===== src/rtl/alu_seq_hs_if.sv =====
// Operand/result handshake bundle between the operand sequencer and the writeback stage.
interface alu_seq_hs_if #(
  parameter int unsigned WIDTH = 8
);
  logic             in_valid;
  logic             in_ready;
  logic [WIDTH-1:0] a;
  logic [WIDTH-1:0] b;
  logic [1:0]       ms;
  logic [1:0]       ss;
  logic             out_valid;
  logic             out_ready;
  logic [WIDTH-1:0] r;
  logic [WIDTH-1:0] r_hi;
  logic             flag_z;
  logic             flag_n;
  logic             flag_c;
  logic             flag_v;
  logic             flag_err;

  // Upstream driver of operands and consumer of results
  modport master (
    output in_valid, a, b, ms, ss, out_ready,
    input  in_ready, out_valid, r, r_hi, flag_z, flag_n, flag_c, flag_v, flag_err
  );

  // The ALU itself
  modport slave (
    input  in_valid, a, b, ms, ss, out_ready,
    output in_ready, out_valid, r, r_hi, flag_z, flag_n, flag_c, flag_v, flag_err
  );
endinterface


===== src/rtl/alu_seq_hs.sv =====
// Registered ALU with valid/ready handshakes; single-cycle arith/logic/shift ops and
// WIDTH-iteration shift-add multiply / restoring divide. Operands are registered on
// accept (LOAD cycle), so every result is computed from local registers only.
module alu_seq_hs #(
  parameter int unsigned WIDTH = 8
) (
  input  logic         clk,
  input  logic         rst,
  alu_seq_hs_if.slave  hs
);
  localparam int unsigned CW = $clog2(WIDTH);

  localparam logic [1:0] S_IDLE = 2'b00;
  localparam logic [1:0] S_LOAD = 2'b01;
  localparam logic [1:0] S_BUSY = 2'b10;
  localparam logic [1:0] S_DONE = 2'b11;

  logic [1:0]       r_state, w_state_nxt;
  logic             r_in_ready, r_out_valid;
  logic [WIDTH-1:0] r_a, r_b;
  logic [1:0]       r_ms, r_ss;
  logic [CW-1:0]    r_cnt;
  logic [WIDTH-1:0] r_acc_hi, r_acc_lo;
  logic [WIDTH-1:0] r_res, r_res_hi;
  logic             r_fz, r_fn, r_fc, r_fv, r_ferr;

  logic             w_multi, w_last;
  logic [WIDTH-1:0] w_opnd;
  logic [WIDTH:0]   w_sum, w_dif;
  logic [WIDTH-1:0] w_op_r, w_op_hi;
  logic             w_op_c, w_op_v, w_op_err;
  logic [WIDTH:0]   w_mul_sum, w_div_sh;
  logic [WIDTH-1:0] w_div_sub;
  logic             w_div_ge;
  logic [WIDTH-1:0] w_acc_hi_nxt, w_acc_lo_nxt;

  // Mul, or div with non-zero divisor, needs the iterative path
  assign w_multi = (r_ms == 2'b11) && !r_ss[1] && !(r_ss[0] && (r_b == '0));
  assign w_last  = (r_cnt == CW'(WIDTH - 1));

  // State register plus registered handshake outputs
  always_ff @(posedge clk or posedge rst) begin
    if (rst) begin
      r_state     <= S_IDLE;
      r_in_ready  <= 1'b1;
      r_out_valid <= 1'b0;
    end else begin
      r_state     <= w_state_nxt;
      r_in_ready  <= (w_state_nxt == S_IDLE);
      r_out_valid <= (w_state_nxt == S_DONE);
    end
  end

  // Next-state logic
  always_comb begin
    w_state_nxt = r_state;
    case (r_state)
      S_IDLE:  if (hs.in_valid) w_state_nxt = S_LOAD;
      S_LOAD:  w_state_nxt = w_multi ? S_BUSY : S_DONE;
      S_BUSY:  if (w_last) w_state_nxt = S_DONE;
      default: if (hs.out_ready) w_state_nxt = S_IDLE;
    endcase
  end

  // Single-cycle result from latched operands
  always_comb begin
    w_opnd   = r_ss[1] ? WIDTH'(1) : r_b;
    w_sum    = {1'b0, r_a} + {1'b0, w_opnd};
    w_dif    = {1'b0, r_a} - {1'b0, w_opnd};
    w_op_r   = '0;
    w_op_hi  = '0;
    w_op_c   = 1'b0;
    w_op_v   = 1'b0;
    w_op_err = 1'b0;
    case (r_ms)
      2'b00: begin
        if (r_ss[0]) begin
          w_op_r = w_dif[WIDTH-1:0];
          w_op_c = w_dif[WIDTH];
          w_op_v = (r_a[WIDTH-1] != w_opnd[WIDTH-1]) && (w_dif[WIDTH-1] != r_a[WIDTH-1]);
        end else begin
          w_op_r = w_sum[WIDTH-1:0];
          w_op_c = w_sum[WIDTH];
          w_op_v = (r_a[WIDTH-1] == w_opnd[WIDTH-1]) && (w_sum[WIDTH-1] != r_a[WIDTH-1]);
        end
      end
      2'b01: begin
        case (r_ss)
          2'b00:   w_op_r = r_a & r_b;
          2'b01:   w_op_r = r_a | r_b;
          2'b10:   w_op_r = r_a ^ r_b;
          default: w_op_r = ~r_a;
        endcase
      end
      2'b10: begin
        case (r_ss)
          2'b00:   begin w_op_r = {r_a[WIDTH-2:0], 1'b0};         w_op_c = r_a[WIDTH-1]; end
          2'b01:   begin w_op_r = {1'b0, r_a[WIDTH-1:1]};         w_op_c = r_a[0];       end
          2'b10:   begin w_op_r = {r_a[WIDTH-2:0], r_a[WIDTH-1]}; w_op_c = r_a[WIDTH-1]; end
          default: begin w_op_r = {r_a[0], r_a[WIDTH-1:1]};       w_op_c = r_a[0];       end
        endcase
      end
      default: begin
        w_op_err = 1'b1;
        if (r_ss == 2'b01) begin
          w_op_r  = '1;
          w_op_hi = r_a;
        end
      end
    endcase
  end

  // One multiply or divide iteration: hi/lo accumulator shifted as a pair
  always_comb begin
    w_mul_sum = {1'b0, r_acc_hi} + (r_acc_lo[0] ? {1'b0, r_a} : '0);
    w_div_sh  = {r_acc_hi, r_acc_lo[WIDTH-1]};
    w_div_ge  = (w_div_sh >= {1'b0, r_b});
    w_div_sub = WIDTH'(w_div_sh - {1'b0, r_b});
    if (r_ss[0]) begin
      w_acc_hi_nxt = w_div_ge ? w_div_sub : w_div_sh[WIDTH-1:0];
      w_acc_lo_nxt = {r_acc_lo[WIDTH-2:0], w_div_ge};
    end else begin
      w_acc_hi_nxt = w_mul_sum[WIDTH:1];
      w_acc_lo_nxt = {w_mul_sum[0], r_acc_lo[WIDTH-1:1]};
    end
  end

  // Operand latch, iteration registers and result/flag registers
  always_ff @(posedge clk or posedge rst) begin
    if (rst) begin
      r_a      <= '0;
      r_b      <= '0;
      r_ms     <= '0;
      r_ss     <= '0;
      r_cnt    <= '0;
      r_acc_hi <= '0;
      r_acc_lo <= '0;
      r_res    <= '0;
      r_res_hi <= '0;
      r_fz     <= 1'b0;
      r_fn     <= 1'b0;
      r_fc     <= 1'b0;
      r_fv     <= 1'b0;
      r_ferr   <= 1'b0;
    end else begin
      case (r_state)
        S_IDLE: begin
          if (hs.in_valid) begin
            r_a  <= hs.a;
            r_b  <= hs.b;
            r_ms <= hs.ms;
            r_ss <= hs.ss;
          end
        end
        S_LOAD: begin
          if (w_multi) begin
            r_acc_hi <= '0;
            r_acc_lo <= r_ss[0] ? r_a : r_b;
            r_cnt    <= '0;
          end else begin
            r_res    <= w_op_r;
            r_res_hi <= w_op_hi;
            r_fz     <= (w_op_r == '0);
            r_fn     <= w_op_r[WIDTH-1];
            r_fc     <= w_op_c;
            r_fv     <= w_op_v;
            r_ferr   <= w_op_err;
          end
        end
        S_BUSY: begin
          r_acc_hi <= w_acc_hi_nxt;
          r_acc_lo <= w_acc_lo_nxt;
          r_cnt    <= r_cnt + CW'(1);
          if (w_last) begin
            r_res    <= w_acc_lo_nxt;
            r_res_hi <= w_acc_hi_nxt;
            r_fz     <= (w_acc_lo_nxt == '0);
            r_fn     <= w_acc_lo_nxt[WIDTH-1];
            r_fc     <= !r_ss[0] && (w_acc_hi_nxt != '0);
            r_fv     <= 1'b0;
            r_ferr   <= 1'b0;
          end
        end
        default: ;
      endcase
    end
  end

  assign hs.in_ready  = r_in_ready;
  assign hs.out_valid = r_out_valid;
  assign hs.r         = r_res;
  assign hs.r_hi      = r_res_hi;
  assign hs.flag_z    = r_fz;
  assign hs.flag_n    = r_fn;
  assign hs.flag_c    = r_fc;
  assign hs.flag_v    = r_fv;
  assign hs.flag_err  = r_ferr;
endmodule


===== src/flat_wrapper.sv =====
// flat-port wrapper written by rule: the top's interface ports become plain ports
module alu_seq_hs_flat 
#(
  parameter int unsigned WIDTH = 8
)
  (clk, rst, hs_in_valid, hs_a, hs_b, hs_ms, hs_ss, hs_out_ready, hs_in_ready, hs_out_valid, hs_r, hs_r_hi, hs_flag_z, hs_flag_n, hs_flag_c, hs_flag_v, hs_flag_err);
  alu_seq_hs_if #(.WIDTH(WIDTH)) hs_i ();
  input  logic clk;
  input  logic rst;
  input wire logic [$bits(hs_i.in_valid)-1:0] hs_in_valid;
  input wire logic [$bits(hs_i.a)-1:0] hs_a;
  input wire logic [$bits(hs_i.b)-1:0] hs_b;
  input wire logic [$bits(hs_i.ms)-1:0] hs_ms;
  input wire logic [$bits(hs_i.ss)-1:0] hs_ss;
  input wire logic [$bits(hs_i.out_ready)-1:0] hs_out_ready;
  output wire logic [$bits(hs_i.in_ready)-1:0] hs_in_ready;
  output wire logic [$bits(hs_i.out_valid)-1:0] hs_out_valid;
  output wire logic [$bits(hs_i.r)-1:0] hs_r;
  output wire logic [$bits(hs_i.r_hi)-1:0] hs_r_hi;
  output wire logic [$bits(hs_i.flag_z)-1:0] hs_flag_z;
  output wire logic [$bits(hs_i.flag_n)-1:0] hs_flag_n;
  output wire logic [$bits(hs_i.flag_c)-1:0] hs_flag_c;
  output wire logic [$bits(hs_i.flag_v)-1:0] hs_flag_v;
  output wire logic [$bits(hs_i.flag_err)-1:0] hs_flag_err;
  assign hs_i.in_valid = hs_in_valid;
  assign hs_i.a = hs_a;
  assign hs_i.b = hs_b;
  assign hs_i.ms = hs_ms;
  assign hs_i.ss = hs_ss;
  assign hs_i.out_ready = hs_out_ready;
  assign hs_in_ready = hs_i.in_ready;
  assign hs_out_valid = hs_i.out_valid;
  assign hs_r = hs_i.r;
  assign hs_r_hi = hs_i.r_hi;
  assign hs_flag_z = hs_i.flag_z;
  assign hs_flag_n = hs_i.flag_n;
  assign hs_flag_c = hs_i.flag_c;
  assign hs_flag_v = hs_i.flag_v;
  assign hs_flag_err = hs_i.flag_err;
  alu_seq_hs #(.WIDTH(WIDTH)) u_core (.clk(clk), .rst(rst), .hs(hs_i));
endmodule

===== config.mk =====
export PLATFORM = asap7
export DESIGN_NAME = alu_seq_hs_flat
export DESIGN_NICKNAME = d
export VERILOG_FILES = /design/src/rtl/alu_seq_hs_if.sv /design/src/rtl/alu_seq_hs.sv /design/src/flat_wrapper.sv
export SDC_FILE = /design/constraint.sdc
export NUM_CORES = 1
export LEC_CHECK = 0
export ABC_AREA = 1
export BUFFER_PORTS_ARGS = -buffer_cell BUFx2_ASAP7_75t_R
export CAP_MARGIN = 30
export CORE_ASPECT_RATIO = 0.9
export CORE_UTILIZATION = 45
export CORNER = WC
export CTS_BUF_LIST = BUFx4_ASAP7_75t_R BUFx8_ASAP7_75t_R
export CTS_CLUSTER_SIZE = 25
export DETAILED_ROUTE_END_ITERATION = 10
export GPL_ROUTABILITY_DRIVEN = 0
export SLEW_MARGIN = 10
export SYNTH_ARGS = -nofsm -noshare
export SYNTH_HDL_FRONTEND = slang
export SYNTH_SLANG_ARGS = --single-unit
export TNS_END_PERCENT = 30

===== constraint.sdc =====
# times in ps, capacitances in fF
create_clock -name clk -period 620 [get_ports clk]
set_input_delay 0 -clock clk [delete_from_list [all_inputs] [get_ports clk]]
set_output_delay 0 -clock clk [all_outputs]
set_load 1 [all_outputs]

# Yosys cells after proc, flatten, opt, wreduce, memory -nomap -nowiden
# Cells that the tools add are included.
[op_classes] n_mux=50 bitwise=4 addsub=5 magnitude_cmp=1 eq_ne=16 n_reduce_logical=23
[op_table] op="$mux W8" count=16
[op_table] op="$pmux W8 S3" count=3
[op_table] op="$pmux W8 S2" count=4
[op_table] op="$logic_not A8 Y1" count=3
[op_table] op="$add A8 B8 Y9" count=2
[op_table] op="$mux W1" count=15
[op_table] op="$pmux W1 S2" count=6
[op_table] op="$eq A2 B2 Y1 const B" count=5
[op_table] op="$ge A9 B8 Y1" count=1
[op_table] op="$sub A8 B8 Y9" count=1
[op_table] op="$and A8 B8 Y8" count=1
[op_table] op="$logic_not A2 Y1" count=4
[op_table] op="$not A8 Y8" count=1
[op_table] op="$or A8 B8 Y8" count=1
[op_table] op="$reduce_bool A8 Y1" count=1
[op_table] op="$sub A8 B8 Y8" count=1
[op_table] op="$xor A8 B8 Y8" count=1
[op_table] op="$eq A2 B1 Y1 const B" count=3
[op_table] op="$logic_and A1 B1 Y1" count=6
[op_table] op="$mux W2" count=3
[op_table] op="$pmux W2 S3" count=1
[op_table] op="$pmux W3 S2" count=1
[op_table] op="$ne A2 B1 Y1 const B" count=2
[op_table] op="$reduce_and A2 Y1" count=2
[op_table] op="other kinds (11)" count=15
[word_totals] input_bits=24 regBits=64 wordCells=116 out_inout_bits=23

# Longest topological paths before layout
# Gate-level depths: netlist of the first run.
[depth] depth_word=8 ltp_mapped=16 ltp_nobuf=15

# Worst setup path after synthesis of the first run
# No wires, ideal clock.
[synth_timing] path_type="flip-flop to flip-flop" start="reg u_core.r_ss[1]" end="reg u_core.r_fz (netlist: u_core.hs.flag_z)" synth_period_minus_slack_ps=570.5 path_buffers=1 arrival_time_ps=534.3 setup_time_ps=36.1 setup_slack_ps=49.5 required_time_ps=583.9 stages_incl_launch_ff=16 cell_sequence="DFFASRHQNx1 BUFx2 AOI21x1 INVx1 FAx1 INVx1 MAJx2 AOI21x1 XOR2x2 NAND2x1 OAI21x1 AOI21x1 NAND2x1 NOR2x1 NAND2x1 AOI21x1"
[synth_between] elab_chain_cells=7 elab_cells_between_ends=19 classes_between="add/sub (2); eq/ne (3); mux (8); reduce/logical (6)"
[synth_rtl] item="start, declared" line="alu_seq_hs.sv:21" rtl="logic [1:0] r_ms, r_ss;"
[synth_rtl] item="start signal, assigned" line="alu_seq_hs.sv:152" rtl="r_ss <= hs.ss;"
[synth_rtl] item="$mux W8" line="alu_seq_hs.sv:67" rtl="w_opnd = r_ss[1] ? WIDTH'(1) : r_b;"
[synth_rtl] item="$add A8 B8 Y9 / $sub A8 B8 Y9 (equally long branches)" line="alu_seq_hs.sv:68, alu_seq_hs.sv:69"
[synth_rtl] item="$mux W8" line="alu_seq_hs.sv:77" rtl="if (r_ss[0]) begin"
[synth_rtl] item="$pmux W8 S3" line="alu_seq_hs.sv:75" rtl="case (r_ms)"
[synth_rtl] item="$logic_not A8 Y1" line="alu_seq_hs.sv:163" rtl="r_fz <= (w_op_r == '0);"
[synth_rtl] item="$mux W1" line="alu_seq_hs.sv:156" rtl="if (w_multi) begin"
[synth_rtl] item="$pmux W1 S2" line="alu_seq_hs.sv:146" rtl="case (r_state)"
[synth_rtl] item="end signal, assigned" line="alu_seq_hs.sv:163"
[synth_rtl] item="end signal, assigned" line="alu_seq_hs.sv:177" rtl="r_fz <= (w_acc_lo_nxt == '0);"
[synth_rtl] item="end, declared" line="alu_seq_hs.sv:25" rtl="logic r_fz, r_fn, r_fc, r_fv, r_ferr;"
# Parallel ways exist; a longest one is shown, timed or not. The select of a mux whose other input is x is not followed.
# A chain may end at the register's enable or synchronous reset.

# Worst setup path in the final report of the first run
# Ends and elaborated chain as after synthesis.

==> qor.csv, run 1 <==
stage,metric,value,unit
clock_network,CTS Buf Count,9,
placement,Buffers on Ports,46,
sta,setup tns final,0,ps
logic_synthesis,Main synth FF type,DFFASRHQNx1,
logic_synthesis,leading area contributor after synthesis,DFFASRHQNx1,
critical_path,"CP delay by family, top",compound AO/OA/AOI/OAI gates,
floorplanning,I/O pins,47,
detailed_routing,M3 wire length,1100,um
clock_network,clock tree from TritonCTS,done,
global_routing,vias in the first global route,6733,
critical_path,Reg2Reg Depth,15,
logic_synthesis,Synth cell types,42,
sta,endpoints failing hold,0,
critical_path,critical path arrival,668,ps
logic_synthesis,synthesized area per cell,0.1167,sq um
clock_network,CTS Buffer Depth,2,
global_routing,total grt overflow,0,
critical_path,Most common cell on crit path,AOI21x1,
hold_path,Worst Hold Launch,hs_b[0],
detailed_routing,top sig layer,M5,
placement,detailed placement HPWL,1777,um
cells_and_area,share of cells above drive strength 1,28.94,%
detailed_routing,DRT M2 WL,885,um
critical_path,CP Capture Type,flop,
logic_synthesis,mapped cell area,91.39,sq um
logic_synthesis,"Seq/Total Area, Yosys",26.13,%
detailed_routing,post-route ant nets,0,
run_status,run status,"complete, no violations",
clock_network,clock slew at reported path FFs,37,ps
sta,part of the cycle the worst path needs,97.35,%
detailed_routing,final WL,2260,um
sta,"Min Clock Period, post-route",603.6,ps
cells_and_area,P&R area growth vs syn,16.50,%
critical_path,"Critical Path, Cell by Cell","BUFx2, AOI21x1, INVx1, FAx1, INVx1, MAJx2, AOI21x1, XOR2x2, NAND2x1, OAI21x1, AOI21x1, NAND2x1, NOR2x1, NAND2x1, AOI21x1",
logic_synthesis,Seq cells post-synth,63,
critical_path,crit path max fanout,5,
cells_and_area,antenna cells,0,
placement,Post-Place Cell Area,99.13,sq um
sta,f_max,1.657,GHz
cells_and_area,design area,106.5,sq um
sta,clk_skew,7.034,ps
logic_synthesis,top-count cell post-synth,INVx1,
critical_path,Startpoint Class,flop,
logic_synthesis,ys async rst share,100.0,%
logic_synthesis,synth cell count leaders,"INVx1, NOR2x1, NAND2x1",
critical_path,worst r2r src,u_core.r_ss[1],
sta,pin slew with the least headroom to its limit,215.5,ps
run,Max-Cap Viols,0,
logic_synthesis,Ys Warns,1,
critical_path,Crit path depth,15,
hold_path,Worst Hold Depth,5,
detailed_routing,DR vias/cell,6.920,
sta,final setup fails,0,
clock_network,Clock Root Buffer,BUFx4,
detailed_routing,M4 wire length,237,um
sta,relative slew slack,32.64,%
detailed_routing,DRC viols,0,
logic_synthesis,Yosys top cell area share,26.13,%
floorplanning,core area,197.9,sq um
sta,Hold WS,8.254,ps
cells_and_area,Final Net Count,999,
detailed_routing,drt initial violations,176,
global_routing,first-pass GRT wire length,3509,um
critical_path,crit path from,u_core.r_ss[1],
sta,"Slew Viols, Final",0,
detailed_routing,drt pass-1 iters,4,
critical_path,Critical-path top delay cell,DFFASRHQNx1,
floorplanning,die height,15.52,um
critical_path,Setup CP Type,reg -> reg,
floorplanning,cell row count,49,
global_routing,global-route usage over all layers,10.50,%
clock_network,Skew-Pair Late Insertion Delay,95,ps
logic_synthesis,Synth area leaders,"DFFASRHQNx1, NOR2x1, OAI21x1",
floorplanning,Initial Util,46.18,%
global_routing,largest net degree at the start of global routing,42,
logic_synthesis,Syn Inst Count,783,
clock_network,clock sink count,63,
critical_path,"Largest stage delay, worst path",123,ps
sta,RSZ-0062 raised after global routing,yes,
hold_path,Hold Path Class,in -> reg,
critical_path,critical path required time,685,ps
critical_path,count of buffer and inverter cells on the critical path,3,
floorplanning,Die Area,264.1,sq um
detailed_routing,drt wl/cell,2.100,um
cells_and_area,Final Util,53.80,%
floorplanning,Die Width,17.02,um
clock_network,H-tree depth,3,
detailed_routing,vias,7446,
what timing repair did:
item | CTS | global route
setup buffers | 0 | 10
endpoints found under the hold margin | 64 | 1
setup endpoints to repair | 0 | 3
gates resized for setup | 0 | 1
hold buffers | 65 | 1
metal layers:
| metal | vias up | GRT usage, % |
|---|---|---|
| M1 | 2846 | - |
| M2 | 4115 | 26.12 |
| M3 | 444 | 20.54 |
| M4 | 41 | 2.876 |
| M5 | 0 | 1.694 |
| M6 | 0 | 0 |
| M7 | - | 0 |
registers in the layout, indices dropped and copies added, names as in the netlist:
register and count:
u_core.r_ms 2, u_core.r_a 8, u_core.hs.r_hi 8, u_core.hs.in_ready 1, u_core.hs.flag_z 1, u_core.r_acc_lo 8, u_core.hs.out_valid 1, u_core.hs.flag_err 1
u_core.r_state 2, u_core.hs.flag_v 1, u_core.hs.flag_c 1, u_core.r_ss 2, u_core.hs.r 8, u_core.r_cnt 3, u_core.r_b 8, u_core.r_acc_hi 8
placed cells by master (no fill, tap or decap), types with 5 or more instances in the layout:
cell and instances:
NOR3x1 7, BUFx4 11, OA21x2 22, AND3x1 23, TIEHIx1 63, AOI21x1 54
XOR2x2 17, OR3x1 7, MAJx2 5, INVx1 105, DFFASRHQNx1 63, OAI22x1 5
AOI22x1 10, NOR2x1 99, BUFx3 5, OAI21x1 72, NAND2x1 86, AO21x1 76
AND2x2 29, INVx2 9, BUFx6f 5, BUFx2 156
final timing paths:
path | end | slack [ps]
setup / recovery | u_core.hs.flag_z | 16
hold / removal | u_core.r_b[0] | 8
setup reg to reg | u_core.hs.flag_z | 16
hold reg to reg | u_core.hs.flag_v | 84
max in group asynchronous | u_core.r_acc_hi[4] | 421
min in group asynchronous | u_core.r_acc_lo[0] | 22
layout make-up:
| cell class | count | area, sq um |
|---|---|---|
| clock buffers | 11 | 1.123 |
| clock inverters | 5 | 0.4082 |
| fillers | 1123 | 91.43 |
| inverters | 114 | 5.147 |
| multi-input cells | 556 | 57.75 |
| flip-flops and latches | 63 | 23.88 |
| well taps | 98 | 2.858 |
| tie cells | 63 | 2.756 |
| repair buffers | 166 | 12.54 |
worst min-delay path, stage by stage:
cell and delay, ps:
BUFx2 23, BUFx2 26, BUFx2 26, AO21x1 29, BUFx2 27
per-stage QoR:
step | setup slack, ps | cells
after global routing | -6.552 | 1076
final | 16.41 | 1076
after detailed placement | 12.64 | 984
after CTS | 6.926 | 1065
after global placement | 20.22 | 984
after floorplan | 49.54 | 845
kinds of logic after synthesis:
family / count (synthesis) / synth area share [%]
AOI/OAI and AO/OA: 259 / 31.24
xor gates and xnor gates: 23 / 4.100
adders and majority gates: 7 / 1.165
buffers and inverters: 163 / 10.63
DFF: 63 / 26.13
other: 1 / 0.04786
and+or+nand+nor: 267 / 26.69
Power of run 1 is not shown: default switching activity piles up to over one toggle a cycle in this logic, so the estimate is an artifact.
==> run 2: changes to the inputs <==
Settings changed: CELL_PAD_IN_SITES_DETAIL_PLACEMENT from default to 0, CELL_PAD_IN_SITES_GLOBAL_PLACEMENT from default to 1, PLACE_DENSITY_LB_ADDON from default to 0.1.
==> qor.csv, run 2 (synthesized netlist as in run 1, its figures left out) <==
stage,metric,value,unit,change
hold_path,Worst Hold Depth,5,,unchanged
cells_and_area,P&R area growth vs syn,16.31,%,
placement,Buffers on Ports,46,,unchanged
global_routing,global-route usage over all layers,10.86,%,+0.36 points
critical_path,crit path max fanout,8,,+3
floorplanning,I/O pins,47,,unchanged
sta,"Slew Viols, Final",0,,unchanged
floorplanning,cell row count,49,,unchanged
clock_network,clock tree from TritonCTS,done,,
critical_path,Startpoint Class,flop,,
global_routing,largest net degree at the start of global routing,46,,+9.5%
sta,"Min Clock Period, post-route",586.3,ps,-17.28 ps
detailed_routing,vias,7353,,-1.2%
clock_network,clock sink count,63,,unchanged
cells_and_area,Final Util,53.71,%,-0.088 points
clock_network,clock slew at reported path FFs,38,ps,+2 ps
detailed_routing,drt initial violations,224,,+27%
clock_network,Skew-Pair Late Insertion Delay,94,ps,about the same
run,Max-Cap Viols,0,,unchanged
detailed_routing,DR vias/cell,6.859,,-0.88%
clock_network,Clock Root Buffer,BUFx4,,
sta,setup tns final,0,ps,unchanged
cells_and_area,antenna cells,0,,unchanged
sta,endpoints failing hold,0,,unchanged
floorplanning,Initial Util,46.18,%,unchanged
floorplanning,Die Width,17.02,um,unchanged
sta,Hold WS,8.410,ps,+0.1559 ps
detailed_routing,drt wl/cell,2.153,um,+2.5%
detailed_routing,post-route ant nets,0,,unchanged
sta,final setup fails,0,,unchanged
critical_path,CP Capture Type,flop,,
global_routing,vias in the first global route,6685,,-0.71%
sta,part of the cycle the worst path needs,94.57,%,-2.8 points
sta,clk_skew,6.944,ps,-0.09067 ps
cells_and_area,filler cell count,1105,,-1.6%
sta,RSZ-0062 raised after global routing,no,,
placement,detailed placement HPWL,1819,um,+2.4%
sta,relative slew slack,32.20,%,-0.44 points
critical_path,Reg2Reg Setup Slack,34,ps,+17 ps
cells_and_area,most frequent cells in the layout,"BUFx2, INVx1, NOR2x1",,
clock_network,CTS Buf Count,9,,unchanged
sta,pin slew with the least headroom to its limit,217.0,ps,+1.407 ps
run_status,run status,"complete, no violations",,
critical_path,critical path required time,684,ps,about the same
detailed_routing,DRC viols,0,,unchanged
clock_network,CTS Buffer Depth,2,,unchanged
cells_and_area,"commonest non-fill, non-tap cell in the layout",BUFx2,,
floorplanning,Die Area,264.1,sq um,unchanged
hold_path,Hold Path Class,in -> reg,,
critical_path,Reg2Reg Depth,12,,-3
detailed_routing,final WL,2308,um,+2.1%
critical_path,worst r2r dst,u_core.hs.flag_c,,
cells_and_area,Final Net Count,995,,-0.40%
cells_and_area,share of cells above drive strength 1,28.64,%,-0.29 points
critical_path,critical path arrival,650,ps,-18 ps
global_routing,first-pass GRT wire length,3585,um,+2.2%
sta,f_max,1.706,GHz,+2.9%
clock_network,H-tree depth,3,,unchanged
critical_path,worst r2r src,u_core.r_b[4],,
global_routing,total grt overflow,0,,unchanged
detailed_routing,drt pass-1 iters,4,,unchanged
hold_path,worst hold endpoint,u_core.r_a[7],,
floorplanning,core area,197.9,sq um,unchanged
critical_path,Setup CP Type,reg -> reg,,
floorplanning,die height,15.52,um,unchanged
hold_path,Worst Hold Launch,hs_a[7],,
run 2: per-layer routing:
layer	global-route usage, %	vias up	routed length (um)
M2	27.99	4068	959
M4	2.590	36	217
M1	-	2838	-
M6	0	0	0
M5	1.618	0	37
M7	0	-	0
M3	20.84	411	1094
run 2: metrics by stage:
step	setup WS (ps)	area, sq um	std cells
2_1_floorplan	49.54	94.10	845
3_3_place_gp	24.93	99.71	991
3_5_place_dp	25.01	99.71	991
4_1_cts	21.87	106.3	1072
5_1_grt	5.944	106.3	1072
6_report	33.69	106.3	1072
run 2: what timing repair did:
item	in CTS	in global routing
setup endpoints to repair	0	1
resized for setup	0	1
hold buffers	65	0
setup buffers	0	0
hold endpoints to repair	47	0
run 2: cell type report:
type	instances	area (sq um)	area share, %
tap	98	2.858	2.689
tie	63	2.756	2.593
clock buffer	10	1.094	1.029
sequential	63	23.88	22.47
clock inverter	6	0.7290	0.6859
timing repair buffer	162	12.07	11.36
multi-input combinational	556	57.75	54.33
inverter	114	5.147	4.842
run 2: worst max path at each step:
stage	slack [ps]	to	startpoint
2_1_floorplan	50	u_core.hs.flag_z	u_core.r_ss[1]
3_3_place_gp	25	u_core.hs.flag_z	u_core.r_ss[1]
3_5_place_dp	25	u_core.hs.flag_z	u_core.r_ss[1]
4_1_cts	22	u_core.hs.flag_z	u_core.r_ss[1]
5_1_grt	6	u_core.hs.flag_c	u_core.r_acc_hi[2]
6_report	34	u_core.hs.flag_c	u_core.r_b[4]
run 2: critical path, stage by stage (launching register included):
cell and delay [ps]:
DFFASRHQNx1 145, XOR2x1 68, NOR2x1 37, INVx2 17
OAI21x1 45, AOI21x1 69, INVx1 31, OAI21x1 21
OAI21x1 31, NOR2x1 30, NAND2x1 23, OAI21x1 19
AOI21x1 19
Power of run 2 is left out for the same reason.
==> run 3: changes to the inputs <==
Settings changed: CORE_UTILIZATION 45 to 49.
==> qor.csv, run 3 (synthesized netlist as in run 1, its figures left out) <==
stage,metric,value,unit,change
sta,"Slew Viols, Final",0,,unchanged
critical_path,worst r2r src,u_core.r_acc_lo[0],,
placement,Buffers on Ports,46,,unchanged
placement,detailed placement HPWL,1789,um,-1.6%
cells_and_area,"commonest non-fill, non-tap cell in the layout",BUFx2,,
clock_network,H-tree depth,3,,unchanged
critical_path,Setup CP Type,reg -> reg,,
sta,pin slew with the least headroom to its limit,218.3,ps,+1.329 ps
clock_network,clock tree from TritonCTS,done,,
critical_path,Startpoint Class,flop,,
critical_path,"CP delay by family, top",simple AND/OR/NAND/NOR gates,,
critical_path,crit path max fanout,7,,-1
critical_path,"Largest stage delay, worst path",148,ps,+3 ps
hold_path,Hold Path Class,in -> reg,,
floorplanning,Die Area,245.2,sq um,-7.2%
critical_path,Crit path depth,12,,unchanged
detailed_routing,vias,7470,,+1.6%
sta,f_max,1.679,GHz,-1.6%
floorplanning,Initial Util,50.14,%,+4.0 points
sta,RSZ-0062 raised after global routing,no,,
global_routing,largest net degree at the start of global routing,42,,-8.7%
cells_and_area,P&R area growth vs syn,16.94,%,
floorplanning,I/O pins,47,,unchanged
run,Max-Cap Viols,0,,unchanged
sta,setup tns final,0,ps,unchanged
sta,part of the cycle the worst path needs,96.08,%,+1.5 points
cells_and_area,Final Net Count,998,,+0.30%
run_status,run status,"complete, no violations",,
sta,"Min Clock Period, post-route",595.7,ps,+9.384 ps
cells_and_area,antenna cells,0,,unchanged
floorplanning,die height,14.96,um,-3.6%
detailed_routing,DR vias/cell,6.975,,+1.7%
cells_and_area,filler cell count,1057,,-4.3%
clock_network,CTS Buffer Depth,2,,unchanged
sta,clk_skew,8.582,ps,+1.638 ps
critical_path,Most common cell on crit path,OAI21x1,,
detailed_routing,DRC viols,0,,unchanged
cells_and_area,most frequent cells in the layout,"BUFx2, INVx1, NOR2x1",,
global_routing,global-route usage over all layers,11.43,%,+0.57 points
sta,endpoints failing hold,0,,unchanged
detailed_routing,drt wl/cell,2.129,um,-1.1%
critical_path,"Critical Path, Cell by Cell","BUFx2, NOR3x1, NOR2x2, AND2x2, AND2x2, OAI21x1, NAND2x1, OAI21x1, NOR2x1, NAND2x1, OAI21x1, AOI21x1",,
detailed_routing,final WL,2280,um,-1.2%
clock_network,Skew-Pair Late Insertion Delay,95,ps,about the same
clock_network,clock slew at reported path FFs,40,ps,+2 ps
critical_path,CP Capture Type,flop,,
critical_path,critical path required time,683,ps,about the same
cells_and_area,share of cells above drive strength 1,28.97,%,+0.32 points
critical_path,Critical-path top delay cell,DFFASRHQNx1,,
detailed_routing,post-route ant nets,0,,unchanged
floorplanning,cell row count,47,,-4.1%
floorplanning,core area,182.3,sq um,-7.9%
sta,final setup fails,0,,unchanged
clock_network,CTS Buf Count,9,,unchanged
global_routing,first-pass GRT wire length,3510,um,-2.1%
critical_path,Reg2Reg Depth,12,,unchanged
critical_path,Worst Setup EP,u_core.hs.flag_c,,
floorplanning,Die Width,16.40,um,-3.7%
critical_path,Reg2Reg Setup Slack,24,ps,-9 ps
sta,relative slew slack,31.79,%,-0.42 points
clock_network,clock sink count,63,,unchanged
critical_path,critical path arrival,659,ps,+9 ps
detailed_routing,drt pass-1 iters,4,,unchanged
critical_path,count of buffer and inverter cells on the critical path,1,,-1
global_routing,total grt overflow,0,,unchanged
detailed_routing,drt initial violations,152,,-32%
clock_network,Clock Root Buffer,BUFx4,,
critical_path,crit path from,u_core.r_acc_lo[0],,
global_routing,vias in the first global route,6549,,-2.0%
critical_path,worst r2r dst,u_core.hs.flag_c,,
run 3: cell type report:
type / count / area, sq um / area share, %
Sequential cell: 63 / 23.88 / 22.35
Clock inverter: 7 / 1.094 / 1.023
Timing Repair Buffer: 165 / 12.52 / 11.72
Multi-Input combinational cell: 556 / 57.81 / 54.09
Inverter: 114 / 5.147 / 4.816
Clock buffer: 9 / 0.9185 / 0.8595
Tap cell: 94 / 2.741 / 2.565
Tie cell: 63 / 2.756 / 2.578
run 3: what timing repair did:
item	4_1_cts	5_1_grt
endpoints found under the setup margin	0	2
setup buffers	0	12
hold buffers	65	0
gates resized for setup	0	1
endpoints found under the hold margin	46	0
run 3: worst min path at each step:
stage	from	endpoint	slack [ps]	cells after the start
6_report	hs_out_ready	u_core.hs.out_valid	8	7
5_1_grt	hs_b[3]	u_core.r_b[3]	3	5
4_1_cts	hs_out_ready	u_core.hs.out_valid	5	7
3_5_place_dp	rst	u_core.hs.r[0]	33	2
3_3_place_gp	rst	u_core.hs.r[0]	33	2
2_1_floorplan	hs_b[1]	u_core.r_b[1]	11	1
run 3: worst min-delay path, delay by kind of cell:
kind                   cells  cell delay, ps
buffers and inverters      5              91
and+or+nand+nor            2              41
run 3: per-stage QoR:
step / instance area, sq um / setup slack [ps] / instances / utilization (%) / hold slack [ps]
after floorplan: 94.10 / 49.54 / 845 / - / 10.60
after global placement: 98.97 / 15.79 / 978 / 54.30 / 32.66
after detailed placement: 98.97 / 14.12 / 978 / 54.30 / 33.48
after CTS: 105.7 / 9.014 / 1059 / 58.00 / 5.387
after global routing: 106.9 / 2.346 / 1071 / 58.63 / 2.694
final: 106.9 / 24.30 / 1071 / 58.63 / 8.330
run 3: per-layer routing:
| metal | part of all wire (%) | GRT usage, % | routed length (um) |
|---|---|---|---|
| M6 | 0 | 0 | 0 |
| M2 | 39 | 28.62 | 895 |
| M7 | 0 | 0 | 0 |
| M5 | 1.2 | 1.553 | 28 |
| M4 | 11 | 3.248 | 251 |
| M3 | 48 | 22.29 | 1104 |
Power of run 3 is left out for the same reason.
